==> config.mk <==
export PLATFORM = asap7
export DESIGN_NAME = lcd_status_reader
export DESIGN_NICKNAME = d
export VERILOG_FILES = /design/src/rtl/lcd_pkg.sv /design/src/rtl/lcd_bus_timer.sv /design/src/rtl/lcd_status_reader.sv
export SDC_FILE = /design/constraint.sdc
export NUM_CORES = 1
export LEC_CHECK = 0
export ABC_AREA = 1
export BUFFER_PORTS_ARGS = -buffer_cell BUFx2_ASAP7_75t_R
export CORE_MARGIN = 2
export CORE_UTILIZATION = 35
export CORNER = TC
export CTS_BUF_LIST = BUFx4_ASAP7_75t_R BUFx8_ASAP7_75t_R
export CTS_CLUSTER_DIAMETER = 20
export DETAILED_ROUTE_END_ITERATION = 16
export SKIP_LAST_GASP = 1
export SYNTH_ARGS = -nofsm -noshare
export SYNTH_HDL_FRONTEND = slang
export SYNTH_SLANG_ARGS = --single-unit
==> constraint.sdc <==
# times in ps, capacitances in fF
create_clock -name clk -period 535 [get_ports clk]
set_input_delay 53.5 -clock clk [delete_from_list [all_inputs] [get_ports clk]]
set_output_delay 53.5 -clock clk [all_outputs]
set_load 5 [all_outputs]
==> src/rtl/lcd_pkg.sv <==
// lcd_pkg: shared HD44780 bus timing constants, cycle conversion and FSM state encoding
package lcd_pkg;

    localparam int unsigned CLK_HZ       = 50_000_000;
    localparam int unsigned T_AS_NS      = 60;
    localparam int unsigned T_PW_NS      = 500;
    localparam int unsigned T_LOW_NS     = 500;
    localparam int unsigned T_TIMEOUT_NS = 1_000_000;

    typedef enum logic [2:0] {
        ST_IDLE,
        ST_SETUP,
        ST_EN_HIGH,
        ST_EN_LOW,
        ST_EVAL
    } lcd_state_e;

    function automatic int unsigned ns_to_cyc(input int unsigned ns);
        return int'((64'(ns) * 64'(CLK_HZ) + 64'd999_999_999) / 64'd1_000_000_000);
    endfunction

endpackage

==> src/rtl/lcd_bus_timer.sv <==
// lcd_bus_timer: loadable down-counter with zero flag for LCD bus phase timing
module lcd_bus_timer #(
    parameter int W = 8
) (
    input  logic         clk,
    input  logic         rst,
    input  logic         load,
    input  logic [W-1:0] value,
    output logic         zero
);

    logic [W-1:0] cnt;

    // count down to zero and hold there until reloaded
    always_ff @(posedge clk) begin
        if (rst)
            cnt <= '0;
        else if (load)
            cnt <= value;
        else if (cnt != '0)
            cnt <= cnt - 1'b1;
    end

    // zero marks the final cycle of the loaded phase
    always_comb begin
        zero = (cnt == '0);
    end

endmodule

==> src/rtl/lcd_status_reader.sv <==
// lcd_status_reader: HD44780 busy-flag/address read cycles with optional poll-until-ready
module lcd_status_reader
    import lcd_pkg::*;
#(
    parameter int T_AS_CYC    = ns_to_cyc(T_AS_NS),
    parameter int T_PW_CYC    = ns_to_cyc(T_PW_NS),
    parameter int T_LOW_CYC   = ns_to_cyc(T_LOW_NS),
    parameter int TIMEOUT_CYC = ns_to_cyc(T_TIMEOUT_NS)
) (
    input  logic       clk,
    input  logic       rst,
    input  logic       req,
    input  logic       mode,
    output logic       done,
    output logic       busy_flag,
    output logic [6:0] addr_cnt,
    output logic       timeout,
    output logic       bus_own,
    output logic       lcd_rs,
    output logic       lcd_rw,
    output logic       lcd_en,
    output logic       lcd_data_oe,
    input  logic [7:0] lcd_data_i
);

    if (T_AS_CYC < 1 || T_PW_CYC < 1 || T_LOW_CYC < 1 || TIMEOUT_CYC < 1) begin : g_param_check
        $error("lcd_status_reader: every *_CYC parameter must be >= 1");
    end

    localparam int MAX_AP = (T_AS_CYC > T_PW_CYC) ? T_AS_CYC : T_PW_CYC;
    localparam int MAX_C  = (MAX_AP > T_LOW_CYC) ? MAX_AP : T_LOW_CYC;
    localparam int TW     = $clog2(MAX_C + 1);
    localparam int EW     = $clog2(TIMEOUT_CYC + 1);

    lcd_state_e    state;
    lcd_state_e    nxt;
    logic          tmr_load;
    logic [TW-1:0] tmr_val;
    logic          tmr_zero;
    logic          mode_r;
    logic [EW-1:0] elapsed;
    logic          elapsed_hit;
    logic          finish;
    logic          tmo_now;
    logic          timeout_r;

    lcd_bus_timer #(.W(TW)) u_timer (
        .clk   (clk),
        .rst   (rst),
        .load  (tmr_load),
        .value (tmr_val),
        .zero  (tmr_zero)
    );

    // finish decision made in EVAL from the freshly sampled busy flag
    always_comb begin
        elapsed_hit = (elapsed >= EW'(TIMEOUT_CYC));
        finish      = !mode_r || !busy_flag || elapsed_hit;
        tmo_now     = mode_r && busy_flag && elapsed_hit;
    end

    // state register
    always_ff @(posedge clk) begin
        if (rst)
            state <= ST_IDLE;
        else
            state <= nxt;
    end

    // next-state: each timed phase advances when the bus timer reaches zero
    always_comb begin
        nxt = state;
        case (state)
            ST_IDLE:    nxt = req ? ST_SETUP : ST_IDLE;
            ST_SETUP:   nxt = tmr_zero ? ST_EN_HIGH : ST_SETUP;
            ST_EN_HIGH: nxt = tmr_zero ? ST_EN_LOW : ST_EN_HIGH;
            ST_EN_LOW:  nxt = tmr_zero ? ST_EVAL : ST_EN_LOW;
            ST_EVAL:    nxt = finish ? ST_IDLE : ST_SETUP;
            default:    nxt = ST_IDLE;
        endcase
    end

    // outputs and timer reload on entry to each timed phase
    always_comb begin
        tmr_load    = (nxt != state) && (nxt != ST_IDLE) && (nxt != ST_EVAL);
        tmr_val     = (nxt == ST_SETUP)   ? TW'(T_AS_CYC - 1) :
                      (nxt == ST_EN_HIGH) ? TW'(T_PW_CYC - 1) : TW'(T_LOW_CYC - 1);
        bus_own     = (state != ST_IDLE);
        lcd_rw      = bus_own;
        lcd_en      = (state == ST_EN_HIGH);
        lcd_rs      = 1'b0;
        lcd_data_oe = 1'b0;
        done        = (state == ST_EVAL) && finish;
        timeout     = done ? tmo_now : timeout_r;
    end

    // sample DB7..0 on the last EN-high cycle
    always_ff @(posedge clk) begin
        if (rst) begin
            busy_flag <= 1'b1;
            addr_cnt  <= '0;
        end else if (state == ST_EN_HIGH && tmr_zero) begin
            busy_flag <= lcd_data_i[7];
            addr_cnt  <= lcd_data_i[6:0];
        end
    end

    // latch mode at request, run the saturating elapsed counter while active
    always_ff @(posedge clk) begin
        if (rst) begin
            mode_r  <= 1'b0;
            elapsed <= '0;
        end else if (state == ST_IDLE && req) begin
            mode_r  <= mode;
            elapsed <= '0;
        end else if (state != ST_IDLE && !elapsed_hit) begin
            elapsed <= elapsed + 1'b1;
        end
    end

    // hold the timeout result from the completing EVAL onwards
    always_ff @(posedge clk) begin
        if (rst)
            timeout_r <= 1'b0;
        else if (done)
            timeout_r <= tmo_now;
    end

endmodule
==> asap7_excerpts/config.mk <==
# Excerpt of asap7/config.mk
# A value set with ?= is a default, which the design's own settings replace.
export DONT_USE_CELLS          = *x1p*_ASAP7* *xp*_ASAP7*
export DONT_USE_CELLS          += SDF* ICG*
export IO_PLACER_H             ?= M4
export IO_PLACER_V             ?= M5
export PLACE_DENSITY ?= 0.60
export MIN_ROUTING_LAYER       ?= M2
export MIN_CLK_ROUTING_LAYER   ?= M4
export MAX_ROUTING_LAYER       ?= M7
==> asap7_excerpts/tech.lef <==
# Excerpt of asap7/lef/asap7_tech_1x_201209.lef
LAYER M2
  TYPE ROUTING ;
  DIRECTION HORIZONTAL ;
  WIDTH 0.018 ;
  PITCH 0.045 0.036 ;
END M2
LAYER M3
  TYPE ROUTING ;
  DIRECTION VERTICAL ;
  PITCH 0.036 ;
  WIDTH 0.018 ;
END M3
LAYER M4
  TYPE ROUTING ;
  DIRECTION HORIZONTAL ;
  PITCH 0.048 ;
  WIDTH 0.024 ;
END M4
LAYER M5
  TYPE ROUTING ;
  DIRECTION VERTICAL ;
  PITCH 0.048 ;
  WIDTH 0.024 ;
END M5
LAYER M6
  TYPE ROUTING ;
  DIRECTION HORIZONTAL ;
  PITCH 0.064 ;
  WIDTH 0.032 ;
END M6
LAYER M7
  TYPE ROUTING ;
  DIRECTION VERTICAL ;
  PITCH 0.064 ;
  WIDTH 0.032 ;
  TYPE ROUTING ;
  DIRECTION VERTICAL ;
END M7
# Excerpt of asap7/lef/asap7sc7p5t_28_R_1x_220121a.lef
SITE asap7sc7p5t
  CLASS CORE ;
  SIZE 0.054 BY 0.270 ;
END asap7sc7p5t
==> asap7_excerpts/setRC.tcl <==
# Excerpt of asap7/setRC.tcl
# kohm/um and fF/um, for estimates until the routed wires are extracted.
set_layer_rc -layer M2 -resistance 4.62311E-02 -capacitance 1.84542E-01
set_layer_rc -layer M3 -resistance 3.63251E-02 -capacitance 1.53955E-01
set_layer_rc -layer M4 -resistance 2.03083E-02 -capacitance 1.89434E-01
set_layer_rc -layer M5 -resistance 1.93005E-02 -capacitance 1.71593E-01
set_layer_rc -layer M6 -resistance 1.18619E-02 -capacitance 1.76146E-01
set_layer_rc -layer M7 -resistance 1.25311E-02 -capacitance 1.47030E-01
set_wire_rc -signal -resistance 3.23151E-02 -capacitance 1.73323E-01
set_wire_rc -clock -resistance 5.13971E-02 -capacitance 1.44549E-01
==> asap7_excerpts/cells.lib <==
/* Excerpt of the cell library that the flow read, with its values unchanged. It holds, for a
   selection of cell families, the type with the most total area after synthesis of the first run.
   It also covers part of the worst setup path after layout of the first run. Delay tables are given
   for some arcs of that path, cut to the rows and columns near its slews and loads. Of an arc's
   conditions, only those that set its delay on the path are kept. The other tables are samples, cut
   to their first index points. All files have the units and conditions of the first. Other cells,
   attributes and tables are omitted. */
/* asap7/lib/NLDM/asap7sc7p5t_AO_RVT_TT_nldm_211120.lib.gz */
library (asap7sc7p5t_AO_RVT_TT_nldm_211120) {
  delay_model : table_lookup;
  capacitive_load_unit (1,ff);
  leakage_power_unit : "1pW";
  time_unit : "1ps";
  voltage_unit : "1V";
  nom_temperature : 25;
  nom_voltage : 0.7;
  operating_conditions (PVT_0P7V_25C) {
    process : 1;
    temperature : 25;
    voltage : 0.7;
  }
  lu_table_template (delay_template_7x7_x1) {
    variable_1 : input_net_transition;
    variable_2 : total_output_net_capacitance;
  }
  cell (AOI22x1_ASAP7_75t_R) {
    area : 0.1458;
    pin (Y) {
      direction : output;
      function : "(!A1 * !B1) + (!A1 * !B2) + (!A2 * !B1) + (!A2 * !B2)";
      max_capacitance : 46.08;
      timing () {
        related_pin : "A1";
        timing_sense : negative_unate;
        timing_type : combinational;
        when : "(A2 * !B1 * B2)";
        cell_rise (delay_template_7x7_x1) {
          index_1 ("10, 20");
          index_2 ("0.72, 1.44, 2.88");
          values ( \
            "13.4671, 16.2795, 21.9678", \
            "16.7676, 19.6, 25.3211" \
          );
        }
      }
    }
    pin (A1) {
      direction : input;
      capacitance : 1.07125;
      rise_capacitance : 1.07125;
      fall_capacitance : 1.05369;
    }
    pin (A2) {
      direction : input;
      capacitance : 1.20547;
      rise_capacitance : 1.20541;
      fall_capacitance : 1.20547;
    }
    pin (B1) {
      direction : input;
      capacitance : 0.977455;
      rise_capacitance : 0.977455;
      fall_capacitance : 0.976512;
    }
    pin (B2) {
      direction : input;
      capacitance : 1.12135;
      rise_capacitance : 1.10734;
      fall_capacitance : 1.12135;
    }
  }
}
/* asap7/lib/NLDM/asap7sc7p5t_INVBUF_RVT_TT_nldm_220122.lib.gz */
library (asap7sc7p5t_INVBUF_RVT_TT_nldm_211120) {
  lu_table_template (delay_template_7x7_x1) {
    variable_1 : input_net_transition;
    variable_2 : total_output_net_capacitance;
  }
  cell (BUFx2_ASAP7_75t_R) {
    area : 0.0729;
    pin (Y) {
      direction : output;
      function : "A";
      max_capacitance : 92.16;
      timing () {
        related_pin : "A";
        timing_sense : positive_unate;
        timing_type : combinational;
        cell_rise (delay_template_7x7_x1) {
          index_1 ("10, 20, 40, 80");
          index_2 ("1.44, 2.88, 5.76, 11.52");
          values ( \
            "18.9382, 22.2233, 28.3809, 39.8884", \
            "22.2077, 25.515, 31.5351, 43.0399", \
            "27.6291, 31.04, 37.1229, 48.6769", \
            "34.9755, 38.488, 44.615, 56.2311" \
          );
        }
      }
    }
    pin (A) {
      direction : input;
      capacitance : 0.534279;
      rise_capacitance : 0.534279;
      fall_capacitance : 0.53423;
    }
  }
  cell (INVx1_ASAP7_75t_R) {
    area : 0.04374;
    leakage_power () {
      value : 51.1588;
    }
    pin (Y) {
      direction : output;
      function : "!A";
      max_capacitance : 46.08;
      timing () {
        related_pin : "A";
        timing_sense : negative_unate;
        timing_type : combinational;
        cell_fall (delay_template_7x7_x1) {
          index_1 ("40, 80");
          index_2 ("0.72, 1.44");
          values ( \
            "13.269, 17.8226", \
            "17.3575, 23.7179" \
          );
        }
      }
    }
    pin (A) {
      direction : input;
      capacitance : 0.619928;
      rise_capacitance : 0.619928;
      fall_capacitance : 0.619647;
    }
  }
}
/* asap7/lib/NLDM/asap7sc7p5t_OA_RVT_TT_nldm_211120.lib.gz */
library (asap7sc7p5t_OA_RVT_TT_nldm_211120) {
  lu_table_template (delay_template_7x7_x1) {
    variable_1 : input_net_transition;
    variable_2 : total_output_net_capacitance;
  }
  cell (OAI21x1_ASAP7_75t_R) {
    area : 0.11664;
    pin (Y) {
      direction : output;
      function : "(!A1 * !A2) + (!B)";
      max_capacitance : 46.08;
      timing () {
        related_pin : "A1";
        timing_sense : negative_unate;
        timing_type : combinational;
        cell_rise (delay_template_7x7_x1) {
          index_1 ("10, 20");
          index_2 ("2.88, 5.76");
          values ( \
            "20.4185, 31.5702", \
            "23.7343, 34.8714" \
          );
        }
      }
    }
    pin (A1) {
      direction : input;
      capacitance : 1.1124;
      rise_capacitance : 1.1124;
      fall_capacitance : 1.09705;
    }
    pin (A2) {
      direction : input;
      capacitance : 0.952497;
      rise_capacitance : 0.952497;
      fall_capacitance : 0.952422;
    }
    pin (B) {
      direction : input;
      capacitance : 1.25069;
      rise_capacitance : 1.24855;
      fall_capacitance : 1.25069;
    }
  }
}
/* asap7/lib/NLDM/asap7sc7p5t_SEQ_RVT_TT_nldm_220123.lib */
library (asap7sc7p5t_SEQ_RVT_TT_nldm_220123) {
  lu_table_template (delay_template_7x7) {
    variable_1 : input_net_transition;
    variable_2 : total_output_net_capacitance;
  }
  power_lut_template (passive_power_template_7x1) {
    variable_1 : input_transition_time;
  }
  cell (DFFHQNx1_ASAP7_75t_R) {
    area : 0.2916;
    leakage_power () {
      value : 229.737;
    }
    pin (QN) {
      direction : output;
      function : "IQN";
      max_capacitance : 46.08;
      timing () {
        related_pin : "CLK";
        timing_sense : non_unate;
        timing_type : rising_edge;
        cell_fall (delay_template_7x7) {
          index_1 ("20, 40, 80");
          index_2 ("2.88, 5.76");
          values ( \
            "63.9543, 76.3841", \
            "69.5821, 82.014", \
            "77.3232, 89.7627" \
          );
        }
      }
    }
    pin (CLK) {
      direction : input;
      capacitance : 0.474736;
      rise_capacitance : 0.474467;
      fall_capacitance : 0.474736;
      internal_power () {
        when : "(!D * !QN)";
        fall_power (passive_power_template_7x1) {
          index_1 ("5, 10");
          values ( \
            "0.573837, 0.570405" \
          );
        }
      }
    }
    pin (D) {
      direction : input;
      capacitance : 0.558822;
      rise_capacitance : 0.558822;
      fall_capacitance : 0.555706;
    }
    ff (IQN,IQNN) {
      clocked_on : "CLK";
      next_state : "!D";
    }
  }
}
/* asap7/lib/NLDM/asap7sc7p5t_SIMPLE_RVT_TT_nldm_211120.lib.gz */
library (asap7sc7p5t_SIMPLE_RVT_TT_nldm_211120) {
  lu_table_template (delay_template_7x7_x1) {
    variable_1 : input_net_transition;
    variable_2 : total_output_net_capacitance;
  }
  cell (NAND2x1_ASAP7_75t_R) {
    area : 0.08748;
    leakage_power () {
      value : 91.2355;
    }
    pin (Y) {
      direction : output;
      function : "(!A) + (!B)";
      max_capacitance : 46.08;
      timing () {
        related_pin : "B";
        timing_sense : negative_unate;
        timing_type : combinational;
        cell_rise (delay_template_7x7_x1) {
          index_1 ("5, 10, 20");
          index_2 ("0.72, 1.44, 2.88, 5.76");
          values ( \
            "8.419, 11.4826, 17.3441, 28.825", \
            "10.162, 13.1686, 19.0423, 30.5922", \
            "13.3084, 16.7799, 22.6515, 34.1504" \
          );
        }
      }
    }
    pin (A) {
      direction : input;
      capacitance : 0.990183;
      rise_capacitance : 0.990183;
      fall_capacitance : 0.953971;
    }
    pin (B) {
      direction : input;
      capacitance : 0.990331;
      rise_capacitance : 0.988843;
      fall_capacitance : 0.990331;
    }
  }
  cell (NOR2x1_ASAP7_75t_R) {
    area : 0.08748;
    leakage_power () {
      value : 82.0628;
    }
    pin (Y) {
      direction : output;
      function : "(!A * !B)";
      max_capacitance : 46.08;
    }
    pin (A) {
      direction : input;
      capacitance : 1.00136;
      rise_capacitance : 0.963743;
      fall_capacitance : 1.00136;
    }
    pin (B) {
      direction : input;
      capacitance : 1.01718;
      rise_capacitance : 1.01718;
      fall_capacitance : 1.01471;
    }
  }
}
== Yosys cells after proc, flatten, opt, wreduce, memory -nomap -nowiden ==
Index checks and enable logic that the tools add are counted.

* Register bits: 34
* Output and inout bits: 15

* Eq/ne operators: 7
* Add/subtract/negate cells: 2
* Muxes and demuxes: 10
* Reduce and logical (&&, ||, !) cells: 20
* Magnitude comparators: 1

{| class="wikitable"
|+ Operator list
! cell !! number
|-
| $add A16 B1 Y16 const B || 1
|-
| $ge A16 B16 Y1 const B || 1
|-
| $mux W5 || 3
|-
| $pmux W3 S5 || 1
|-
| $logic_and A1 B1 Y1 || 8
|-
| $eq A3 B1 Y1 const B || 2
|-
| $eq A3 B2 Y1 const B || 2
|-
| $reduce_bool A3 Y1 || 2
|-
| $logic_not A5 Y1 || 1
|-
| $reduce_bool A5 Y1 || 1
|-
| $sub A5 B1 Y5 const B || 1
|-
| $mux W1 || 4
|-
| $eq A3 B3 Y1 const B || 1
|-
| $logic_not A1 Y1 || 3
|-
| $logic_not A3 Y1 || 1
|-
| $mux W3 || 1
|-
| $ne A3 B3 Y1 || 1
|-
| $ne A3 B3 Y1 const B || 1
|-
| $logic_or A1 B1 Y1 || 2
|-
| $mux W2 || 1
|-
| $reduce_bool A2 Y1 || 1
|-
| $reduce_or A2 Y1 || 1
|}

== Longest topological paths before layout ==
Gate-level depths: netlist of the first run.

* Word-level depth: 9
* Gate-level depth with buffers: 10
* Gate-level depth less buffers: 10

== Hierarchy ==
A second synthesis of the first run with hierarchy kept.

* Cells, all modules: 249
* Area total of the unflattened synthesis: 31.012 um^2

{| class="wikitable"
|+ Modules (own cells, without submodules)
! module !! times used !! seq. area each (um^2) !! area each (um^2) !! cells an instance
|-
| lcd_status_reader || 1 || 8.456 || 26.084 || 210
|-
| lcd_bus_timer || 1 || 1.458 || 4.928 || 39
|}

== Worst setup path after synthesis of the first run ==
Ideal clock, no wire load.

* Path type: reg2reg
* Start point: reg state[2]
* End point: reg u_timer.cnt[1]
* Buffers on the path: 1
* Period minus slack after synthesis: 265.8 ps
* Cell stages (with the launch flop): 10
* Slack: 269.2 ps
* Data arrival time: 245.7 ps
* Cells stage by stage: DFFHQNx1 AND2x4 NAND2x2 BUFx3 OA21x2 NAND2x1 NAND2x1 AND2x2 NAND2x1 NOR2x2

* Longest elaborated chain between the ends: 6

{| class="wikitable"
|+ Ends and longest elaborated chain
! what !! RTL line !! source
|-
| from (decl) || lcd_status_reader.sv:35 || <nowiki>lcd_state_e state;</nowiki>
|-
| from (signal assigned) || lcd_status_reader.sv:67 || <nowiki>state <= nxt;</nowiki>
|-
| $eq A3 B3 Y1, or another cell as far along || lcd_status_reader.sv:73 || <nowiki>case (state)</nowiki>
|-
| $pmux W3 S5 || lcd_status_reader.sv:73 ||
|-
| $ne A3 B3 Y1 or $reduce_bool A3 Y1 (tied branches) || lcd_status_reader.sv:85 || <nowiki>tmr_load = (nxt != state) && (nxt != ST_IDLE) && (nxt != ST_EVAL);</nowiki>
|-
| $logic_and A1 B1 Y1 (2 in series) || lcd_status_reader.sv:85 ||
|-
| $mux W5 or $reduce_bool A2 Y1 (tied branches) || n/a ||
|-
| to (signal assigned) || lcd_bus_timer.sv:19 || <nowiki>cnt <= value;</nowiki>
|-
| to (signal assigned) || lcd_bus_timer.sv:21 || <nowiki>cnt <= cnt - 1'b1;</nowiki>
|-
| to (decl) || lcd_bus_timer.sv:12 || <nowiki>logic [W-1:0] cnt;</nowiki>
|}

Several ways; a longest one is shown, not always the timed one.
A chain may end at the register's enable or synchronous reset.

== Worst setup path after layout of the first run ==
* Start point: reg elapsed[9]
* End point: out timeout

* Longest elaborated chain between the ends: 4

{| class="wikitable"
|+ Ends and longest elaborated chain
! what !! RTL line !! source
|-
| from (decl) || lcd_status_reader.sv:41 || <nowiki>logic [EW-1:0] elapsed;</nowiki>
|-
| from (signal assigned) || lcd_status_reader.sv:117 || <nowiki>elapsed <= elapsed + 1'b1;</nowiki>
|-
| $ge A16 B16 Y1 (*) || lcd_status_reader.sv:57 || <nowiki>elapsed_hit = (elapsed >= EW'(TIMEOUT_CYC));</nowiki>
|-
| $logic_or A1 B1 Y1 || lcd_status_reader.sv:58 || <nowiki>finish = !mode_r || !busy_flag || elapsed_hit;</nowiki>
|-
| $logic_and A1 B1 Y1 || lcd_status_reader.sv:93 || <nowiki>done = (state == ST_EVAL) && finish;</nowiki>
|-
| $mux W1 (*) || n/a ||
|-
| to (decl) || lcd_status_reader.sv:17 || <nowiki>output logic timeout,</nowiki>
|}

Mark *: on every way between the ends. The rest lies on a longest branch, timed or not.

== Use of the excerpt's cells after synthesis of the first run ==
{| class="wikitable"
|+ Cells by type
! cell type !! number !! area (um^2)
|-
| DFFHQNx1 || 34 || 9.914
|-
| NOR2x1 || 23 || 2.012
|-
| NAND2x1 || 22 || 1.925
|-
| INVx1 || 40 || 1.750
|-
| OAI21x1 || 11 || 1.283
|-
| BUFx2 || 5 || 0.364
|-
| AOI22x1 || 1 || 0.146
|-
| types not in the excerpt (23) || 96 || 11.081
|-
| total || 232 || 28.475
|}

== Cell delays on the worst setup path of the routed design of the first run ==
With extracted wires. A load is pins plus wire; the timer also models wire resistance, so a delay can differ from the table's value at that load.

* Path type: reg2out
* Launch clock arrival: 54.3 ps

{| class="wikitable"
|+ Arcs
! cell type !! timing arc !! transitions !! wire delay to the input (ps) !! slew at the input (ps) !! output load (fF) !! cell delay (ps)
|-
| DFFHQNx1 || CLK -> QN || rise -> fall || 0.0 || 21.1 || 4.04 || 69.1
|-
| NOR2x2 || B -> Y || fall -> rise || 0.3 || 43.9 || 4.37 || 25.0
|-
| NAND2x1 || B -> Y || rise -> fall || 0.3 || 32.0 || 1.30 || 14.7
|-
| OAI21x1 || A1 -> Y || fall -> rise || 0.1 || 17.0 || 4.96 || 30.6
|-
| INVx1 || A -> Y || rise -> fall || 0.4 || 51.3 || 1.06 || 16.8
|-
| NAND2x1 || B -> Y || fall -> rise || 0.1 || 18.7 || 2.33 || 19.9
|-
| NAND2x1 || B -> Y || rise -> fall || 0.1 || 28.8 || 1.80 || 16.1
|-
| AOI22x1 || A1 -> Y || fall -> rise || 0.1 || 19.3 || 1.36 || 19.0
|-
| BUFx2 || A -> Y || rise -> rise || 0.1 || 23.3 || 5.21 || 30.9
|}

* Data arrival time: 298.5 ps
* Required time: 481.5 ps
* Slack: 183.0 ps

==> impl_metrics.toml, run 1 <==
[floorplanning]
core-area_um2 = 77.45
die_x_um = 13.02
dieArea_um2 = 169.5
die_h_um = 13.02
io_pins = 27
start_util = 0.3677
rows = 32

[routing]
drt_iter0_markers = 31
routed-via-count = 1786
post_drt_wl_per_cell_um = 1.470
wl_um = 472
vias_per_cell = 5.564
route.detailed.drc = 0
first_pass_iters = 3
ant_nets = 0

[flow_run]
drv_cap = 0

[synthesis]
synth-seq-area-share = 0.3482
async_flop_share = 0
ys.flop_type = "DFFHQNx1"
ys_types = 30
syn_inst = 232
ys_warn_count = 1
synth.avg_cell_area_um2 = 0.1227
synth_area_um2 = 28.48
synth-seq-cells = 34

[layout]
stdcell_area_um2 = 32.29
final_nets = 268
areaGrowthSynthToFinish_pct = 13.41
fillers = 402
drive_gt1_frac = 0.2996
antennaDiodeCount = 0

[cts]
clockBufferDepth = 2
ctsHoldBuffers = 0
cts-buffers-inserted = 5
cts_tree = "done"
clkTransAtPathRegs_ps = 21
cts_root_buf = "BUFx4"
cts_resized = 0
postCtsSetupRepairBufs = 0
clk_latency_ps = 55
htreeDepth = 2
clock_sink_count = 34

[worst_setup_path]
crit_fanout = 5
worstRegToRegCells = 10
worstPathRequired_ps = 482
r2r-end = "u_timer.cnt[1]"
worstPathArrival_ps = 299
end_kind = "output pin"
reg2reg_slack_ps = 231
r2r_start = "u_timer.cnt[0]"
cp-start-kind = "register"
critPathKind = "register to output pin"

[global_route]
grt_overflow = 0
grt_pass1_wl_um = 792
grt_max_degree = 17
grt_pass1_vias = 1717
grtUsageTotal = 0.03655

[power_and_ir_drop]
p_int_uw = 169.5
cellLeakagePower_uw = 0.02703
irDropWorstVdd_mv = 2.084
clkPwrFrac = 0.175
p_comb_frac = 0.474
p_seq_frac = 0.351
swShare = 0.4291
p_sw_uw = 127.5
p_per_area_nw_per_um2 = 9197

[placement]
port_buffers = 24
place_hpwl_um = 379.7
gp_congestion = 0.5370
dpl_cell_area_um2 = 31.45

[worst_hold_path]
hold_path_depth = 2
hold_path.class = "primary input to register"
hold_path_end = "u_timer.cnt[3]"
min-delay-start = "rst"

[timing]
report.final.slew_viol_count = 0
fmax_ghz = 2.841
setup_viol = 0
rsz0062_at_grt = "no"
worst_slew_pin_slew_ps = 134.3
relSlewSlack = 0.5804
hold_viol_final = 0
fin_crit_sh = 0.6579
fin_skew_ps = 3.039
finalCriticalPeriod_ps = 352.0
setup-tns-final_ps = 0

[outcome]
status = "finished clean"
-- worst max-delay path by stage --
stage / from / endpoint / slack [ps]
after floorplan: state[2] / u_timer.cnt[1] / 269
after global placement: u_timer.cnt[0] / u_timer.cnt[1] / 231
after detailed placement: u_timer.cnt[0] / u_timer.cnt[1] / 228
after CTS: elapsed[9] / timeout / 180
after global routing: elapsed[9] / timeout / 167
final: elapsed[9] / timeout / 183
-- cell type report --
class                   count  area (um2)  area share
multi-input cells         148       16.02      0.4962
clock inverters             1     0.05832    0.001806
repair buffers             24       1.750     0.05418
tie cells                   2     0.08748    0.002709
flip-flops and latches     34       9.914      0.3070
well taps                  64       1.866     0.05779
inverters                  41       1.808     0.05598
clock buffers               7      0.7873     0.02438
-- cells by family after synthesis --
| logic type | after synthesis | share of synthesized area |
|---|---|---|
| other cells | 1 | 0.001536 |
| flops | 34 | 0.3482 |
| compound gates | 48 | 0.1930 |
| xor+xnor | 2 | 0.01126 |
| simple gates | 98 | 0.3584 |
| buf+inv | 49 | 0.08756 |
-- sequential cells by signal, indices dropped and copies added, names as in the netlist --
register and cells:
state 3, addr_cnt 7, mode_r 1, busy_flag 1, timeout_r 1, elapsed 16
u_timer.cnt 5
-- cells in the final DEF, fill, tap and decap left out, drive strengths merged --
cell type	n
AND2	12
AND3	11
AND4	3
AO21	5
AOI21	12
AOI211	1
AOI22	1
AOI221	1
BUF	31
DFFHQN	34
INV	42
NAND2	26
NAND3	2
NOR2	28
NOR3	5
OA21	9
OA211	8
OAI21	11
OR3	11
TIELO	2
XOR2	2
-- power by group through the flow --
stage / sequential [uW] / combinational (uW) / clock, uW
floorplan: 106 / 130 / 0
finish: 104 / 141 / 52.1
global route: 105 / 149 / 55.8
detailed placement: 107 / 142 / 0
global placement: 107 / 142 / 0
CTS: 104 / 142 / 53.0
-- critical path: stages, from the launching register on --
cell	delay, ps
DFFHQNx1	69
NOR2x2	25
NAND2x1	15
OAI21x1	31
INVx1	17
NAND2x1	20
NAND2x1	16
AOI22x1	19
BUFx2	31
-- synthesized netlist by cell type, types with 2 or more instances --
library cell,number,share of area
BUFx2,5,0.013
AND3x1,8,0.025
NOR2x2,5,0.026
OA21x2,9,0.032
XOR2x2,2,0.011
NAND2x1,22,0.068
OR3x1,11,0.034
AOI21x1,12,0.049
AO21x1,5,0.015
AND2x4,3,0.015
INVx1,40,0.061
NOR2x1,23,0.071
OAI21x1,11,0.045
AND4x1,3,0.011
BUFx3,2,0.0061
OA211x2,8,0.033
NOR3x1,4,0.023
NAND3x1,2,0.011
AND2x2,9,0.028
AND3x4,2,0.014
NAND2x2,4,0.020
DFFHQNx1,34,0.35
-- through the flow --
step             util  setup slack [ps]  instances  hold slack, ps  total power, uW
6_report       0.4170             183.0        321           13.42            297.0
5_1_grt        0.4170             166.6        321           13.08            309.6
4_1_cts        0.4170             179.6        321           13.33            299.6
3_5_place_dp   0.4061             227.8        313           61.54            249.5
3_3_place_gp   0.4061             231.2        313           61.72            249.6
2_1_floorplan       -             269.2        233           48.21            236.7
-- layer usage --
layer,GRT usage,vias to the layer above,wire [um]
M7,0,-,0
M6,0,0,0
M3,0.06293,66,204
M5,0.009751,0,8
M1,-,785,-
M4,0.02856,14,59
M2,0.07923,921,200
Power figures use the tool's default switching activity.
==> inputs of run 2 (changes only) <==
- clock period: 535 -> 345 ps (I/O delays scaled with it)
==> run 2 against run 1 <==
Compared with the run above:
- clock skew is 0.30 ps higher
- utilization grew 0.66 points
- non-clock buffer count grew 7
- die area is the same
- cell area increased by 1.6%
- final cell count up 2.2%
- critical path type unchanged
- register-to-register slack got worse by 180 ps
- wire length rose by 5.1%
- power is 56% higher
- hold slack got worse by 2.3 ps
==> impl_metrics.toml, run 2 (synthesis results as in run 1) <==
[timing]
setup-tns-final_ps = 0
finalCriticalPeriod_ps = 320.9
rsz0062_at_grt = "no"
fin_crit_sh = 0.9302
report.final.slew_viol_count = 0
relSlewSlack = 0.6888
setup_viol = 0
fmax_ghz = 3.116
fin_skew_ps = 3.337
hold_viol_final = 0
setup_ws_ps = 24.06
worst_slew_pin_slew_ps = 99.59

[worst_setup_path]
critPathTopFamily = "simple AND/OR/NAND/NOR gates"
worstPathArrival_ps = 286
cp_common_cell = "NAND2x1"
max_stage_delay_ps = 69
critPathKind = "register to output pin"
path_cells = "NOR2x2 > NAND2x1 > OAI21x1 > INVx1 > NAND2x1 > NAND2x1 > AOI22x1 > BUFx2"
cp-start-kind = "register"
crit_path_top_delay_cell = "DFFHQNx1"
worstPathRequired_ps = 311
crit_fanout = 5
end_kind = "output pin"
crit_buf_inv = 2

[floorplanning]
core-area_um2 = 77.45
rows = 32
start_util = 0.3677
die_x_um = 13.02
io_pins = 27
die_h_um = 13.02
dieArea_um2 = 169.5

[outcome]
status = "finished clean"

[cts]
cts_tree = "done"
clockBufferDepth = 2
htreeDepth = 2
cts-buffers-inserted = 5
clock_sink_count = 34
clk_latency_ps = 56
clkTransAtPathRegs_ps = 24
cts_root_buf = "BUFx4"

[power_and_ir_drop]
p_per_area_nw_per_um2 = 14130
irDropWorstVdd_mv = 3.358
clkPwrFrac = 0.162
p_comb_frac = 0.490
p_sw_uw = 205.1
cellLeakagePower_uw = 0.02782
p_int_uw = 258.3
p_seq_frac = 0.348
swShare = 0.4426

[placement]
port_buffers = 24
place_hpwl_um = 399.2
gp_congestion = 0.5476
pre_cts_slack_ps = 59.51
dp.cells = 317

[layout]
post_layout_nonfiller_instances = 328
final_nets = 275
largest_register_ffs = 16
largest-register = "elapsed"
final_common_cell = "INVx1"
antennaDiodeCount = 0
most-common-layout-cells = "INVx1, DFFHQNx1, BUFx2"
areaGrowthSynthToFinish_pct = 15.21
reg.largest.list = "elapsed x16, addr_cnt x7, u_timer.cnt x5"
drive_gt1_frac = 0.3182

[routing]
route.detailed.drc = 0
wl_um = 496
routed-via-count = 1874
drt_iter0_markers = 18
vias_per_cell = 5.713
ant_nets = 0
first_pass_iters = 3
post_drt_wl_per_cell_um = 1.512

[global_route]
grt_max_degree = 14
grt_pass1_wl_um = 807
grtUsageTotal = 0.03731
grt_overflow = 0
grt_pass1_vias = 1777

[flow_run]
drv_cap = 0

[worst_hold_path]
hold_path.class = "primary input to register"
==> run 2: cell type report <==
type / count / area (um2)
Fill cell: 373 / 44.64
Clock buffer: 5 / 0.5103
Multi-Input combinational cell: 148 / 16.02
Sequential cell: 34 / 9.914
Tie cell: 2 / 0.08748
Clock inverter: 3 / 0.2479
Tap cell: 64 / 1.866
Timing Repair Buffer: 31 / 2.347
Inverter: 41 / 1.808
==> run 2: worst register-to-register path, stage by stage (launching register included) <==
cell      delay, ps
DFFHQNx1         70
NOR2x2           25
NAND2x1          17
OAI21x1          17
BUFx3            25
NOR2x2           13
BUFx3            29
AND2x4           28
AND3x4           30
NOR2x2           14
NOR3x2           12
==> run 2: final timing paths <==
| kind | start | endpoint | slack [ps] | cells after the start |
|---|---|---|---|---|
| worst max-delay path | elapsed[9] | timeout | 24 | 8 |
| worst min-delay path | rst | u_timer.cnt[3] | 11 | 3 |
| worst max register to register | elapsed[9] | elapsed[11] | 55 | 10 |
| worst min register to register | elapsed[1] | elapsed[1] | 61 | 1 |
==> run 2: power groups by stage <==
stage / Sequential (uW) / Clock (uW) / Combinational, uW
final: 161 / 75.1 / 227
after global routing: 162 / 79.4 / 240
after CTS: 161 / 76.2 / 229
after detailed placement: 167 / 0 / 228
after global placement: 166 / 0 / 228
after floorplan: 165 / 0 / 202
==> run 2: routing by layer <==
metal	vias to the layer above	routed length, um	global-route usage
M1	799	-	-
M4	18	53	0.02737
M2	987	223	0.08172
M6	0	0	0
M7	-	0	0
M3	70	209	0.06401
M5	0	10	0.01121
==> run 2: metrics by stage <==
step / hold WS [ps] / util / power (uW) / area, um2
after floorplan: 29.21 / - / 367.0 / 28.52
after global placement: 59.04 / 0.4106 / 394.6 / 31.80
after detailed placement: 59.13 / 0.4106 / 395.1 / 31.80
after CTS: 10.57 / 0.4213 / 466.8 / 32.63
after global routing: 9.465 / 0.4236 / 481.4 / 32.81
final: 11.13 / 0.4236 / 463.4 / 32.81
==> run 2: repair_timing <==
item / CTS / global route
endpoints found under the setup margin: 0 / 1
setup buffers: 0 / 2
hold buffers: 1 / 0
hold endpoints to repair: 2 / 0
resized for setup: 0 / 0
==> inputs of run 3 (changes only) <==
- MAX_ROUTING_LAYER: not set -> M5
==> run 3 against run 2 <==
Compared with the run above:
- critical path depth unchanged
- hold slack got worse by 1.6 ps
- sequential share of layout area barely moved
- final cell count stayed put
- sequential cell count unchanged
- global-route usage increased by 1.0 points
- count of clock-buffer cells in the layout increased by 1
- combinational power is essentially flat
- sequential power about the same
- clock skew hardly changed
- critical path type unchanged
- highest routed layer unchanged
==> impl_metrics.toml, run 3 (synthesis results as in run 1) <==
[routing]
vias_per_cell = 5.637
drt_iter0_markers = 45
first_pass_iters = 4
wl_um = 481
route.detailed.drc = 0
wl_m4_um = 58
routed-via-count = 1849
post_drt_wl_per_cell_um = 1.466
wl_m3_um = 206
drt-m2-wl_um = 201
ant_nets = 0

[floorplanning]
core-area_um2 = 77.45
dieArea_um2 = 169.5
rows = 32
start_util = 0.3677
die_x_um = 13.02
die_h_um = 13.02
io_pins = 27

[timing]
setup-tns-final_ps = 0
fin_crit_sh = 0.9223
report.final.slew_viol_count = 0
finalCriticalPeriod_ps = 318.2
fin_skew_ps = 3.295
setup_viol = 0
hold_viol_final = 0
worst_slew_pin_slew_ps = 95.79
rsz0062_at_grt = "no"
relSlewSlack = 0.7006
fmax_ghz = 3.143

[worst_setup_path]
worstPathArrival_ps = 284
max_stage_delay_ps = 69
path_cells = "NOR2x2 > NAND2x1 > OAI21x1 > INVx1 > NAND2x1 > NAND2x1 > AOI22x1 > BUFx2"
crit_path_top_delay_cell = "DFFHQNx1"
end_kind = "output pin"
worstPathRequired_ps = 311
critPathKind = "register to output pin"
crit_fanout = 5
cp-start-kind = "register"
cp_common_cell = "NAND2x1"

[placement]
port_buffers = 24
gp_congestion = 0.5870
place_hpwl_um = 383.2

[layout]
areaGrowthSynthToFinish_pct = 15.26
largest-register = "elapsed"
largest_register_ffs = 16
final_nets = 275
drive_gt1_frac = 0.3182
final_common_cell = "INVx1"
reg.largest.list = "elapsed x16, addr_cnt x7, u_timer.cnt x5"
fillers = 416
most-common-layout-cells = "INVx1, DFFHQNx1, BUFx2"
antennaDiodeCount = 0

[cts]
clockBufferDepth = 2
cts-buffers-inserted = 5
htreeDepth = 2
cts_root_buf = "BUFx4"
clock_sink_count = 34
cts_tree = "done"
clkTransAtPathRegs_ps = 23
clk_latency_ps = 56

[worst_hold_path]
hold_path.class = "primary input to register"

[flow_run]
drv_cap = 0

[power_and_ir_drop]
power_uw = 461.2
p_per_area_nw_per_um2 = 14050
irDropWorstVdd_mv = 2.784
cellLeakagePower_uw = 0.02792

[global_route]
grt_max_degree = 14
grt_pass1_vias = 1796
grtUsageTotal = 0.04777
grt_pass1_wl_um = 801
grt_overflow = 0

[outcome]
status = "finished clean"
==> run 3: cell count changes in the layout (fill, tap and decap cells not counted), sizes merged <==
cell  previous run  this run
INV             44        43
BUF             36        37
==> run 3: worst max-delay path: cells and delay by family (launching register included) <==
kind,cells,cell delay [ps]
AND/OR/NAND/NOR,4,72
flip-flops,1,69
buffers and inverters,2,46
AO/OA/AOI/OAI,2,40
==> run 3: layout make-up <==
type,instances,area [um2],share of cell area
clock buffer,6,0.6124,0.01866
sequential,34,9.914,0.3021
inverter,41,1.808,0.05509
timing repair buffer,31,2.347,0.07152
tap,64,1.866,0.05686
multi-input combinational,148,16.02,0.4882
clock inverter,2,0.1604,0.004887
tie,2,0.08748,0.002665
==> run 3: path summary, 6_finish.rpt <==
kind	start	to	slack, ps	cells past startpoint
max	elapsed[9]	timeout	27	8
min	mode	mode_r	9	2
max reg2reg	elapsed[9]	elapsed[6]	44	9
min reg2reg	elapsed[1]	elapsed[1]	61	1
==> run 3: repair_timing <==
| item | 4_1_cts | 5_1_grt |
|---|---|---|
| resized for setup | 0 | 0 |
| endpoints found under the setup margin | 0 | 1 |
| hold endpoints to repair | 2 | 0 |
| hold buffers | 1 | 0 |
| setup buffers | 0 | 3 |
==> run 3: stage by stage <==
| stage | util | hold WS [ps] | instance area [um2] | setup slack, ps | instances |
|---|---|---|---|---|---|
| after floorplan | - | 29.21 | 28.52 | 79.18 | 233 |
| after global placement | 0.4095 | 58.17 | 31.71 | 52.04 | 316 |
| after detailed placement | 0.4095 | 58.61 | 31.71 | 48.05 | 316 |
| after CTS | 0.4204 | 7.915 | 32.56 | 7.304 | 325 |
| after global routing | 0.4238 | 6.818 | 32.82 | 10.19 | 328 |
| final | 0.4238 | 9.488 | 32.82 | 26.81 | 328 |
==> run 3: where the power goes <==
group          internal (uW)  switching [uW]
sequential               146            14.5
clock                   33.9            42.5
combinational           79.1             145
==> run 3: layer usage <==
layer,part of all wire,vias to the layer above,track usage
M7,0,-,-
M2,0.42,960,0.07594
M5,0.031,0,0.01219
M1,-,799,-
M3,0.43,79,0.06492
M4,0.12,11,0.02808
M6,0,0,-
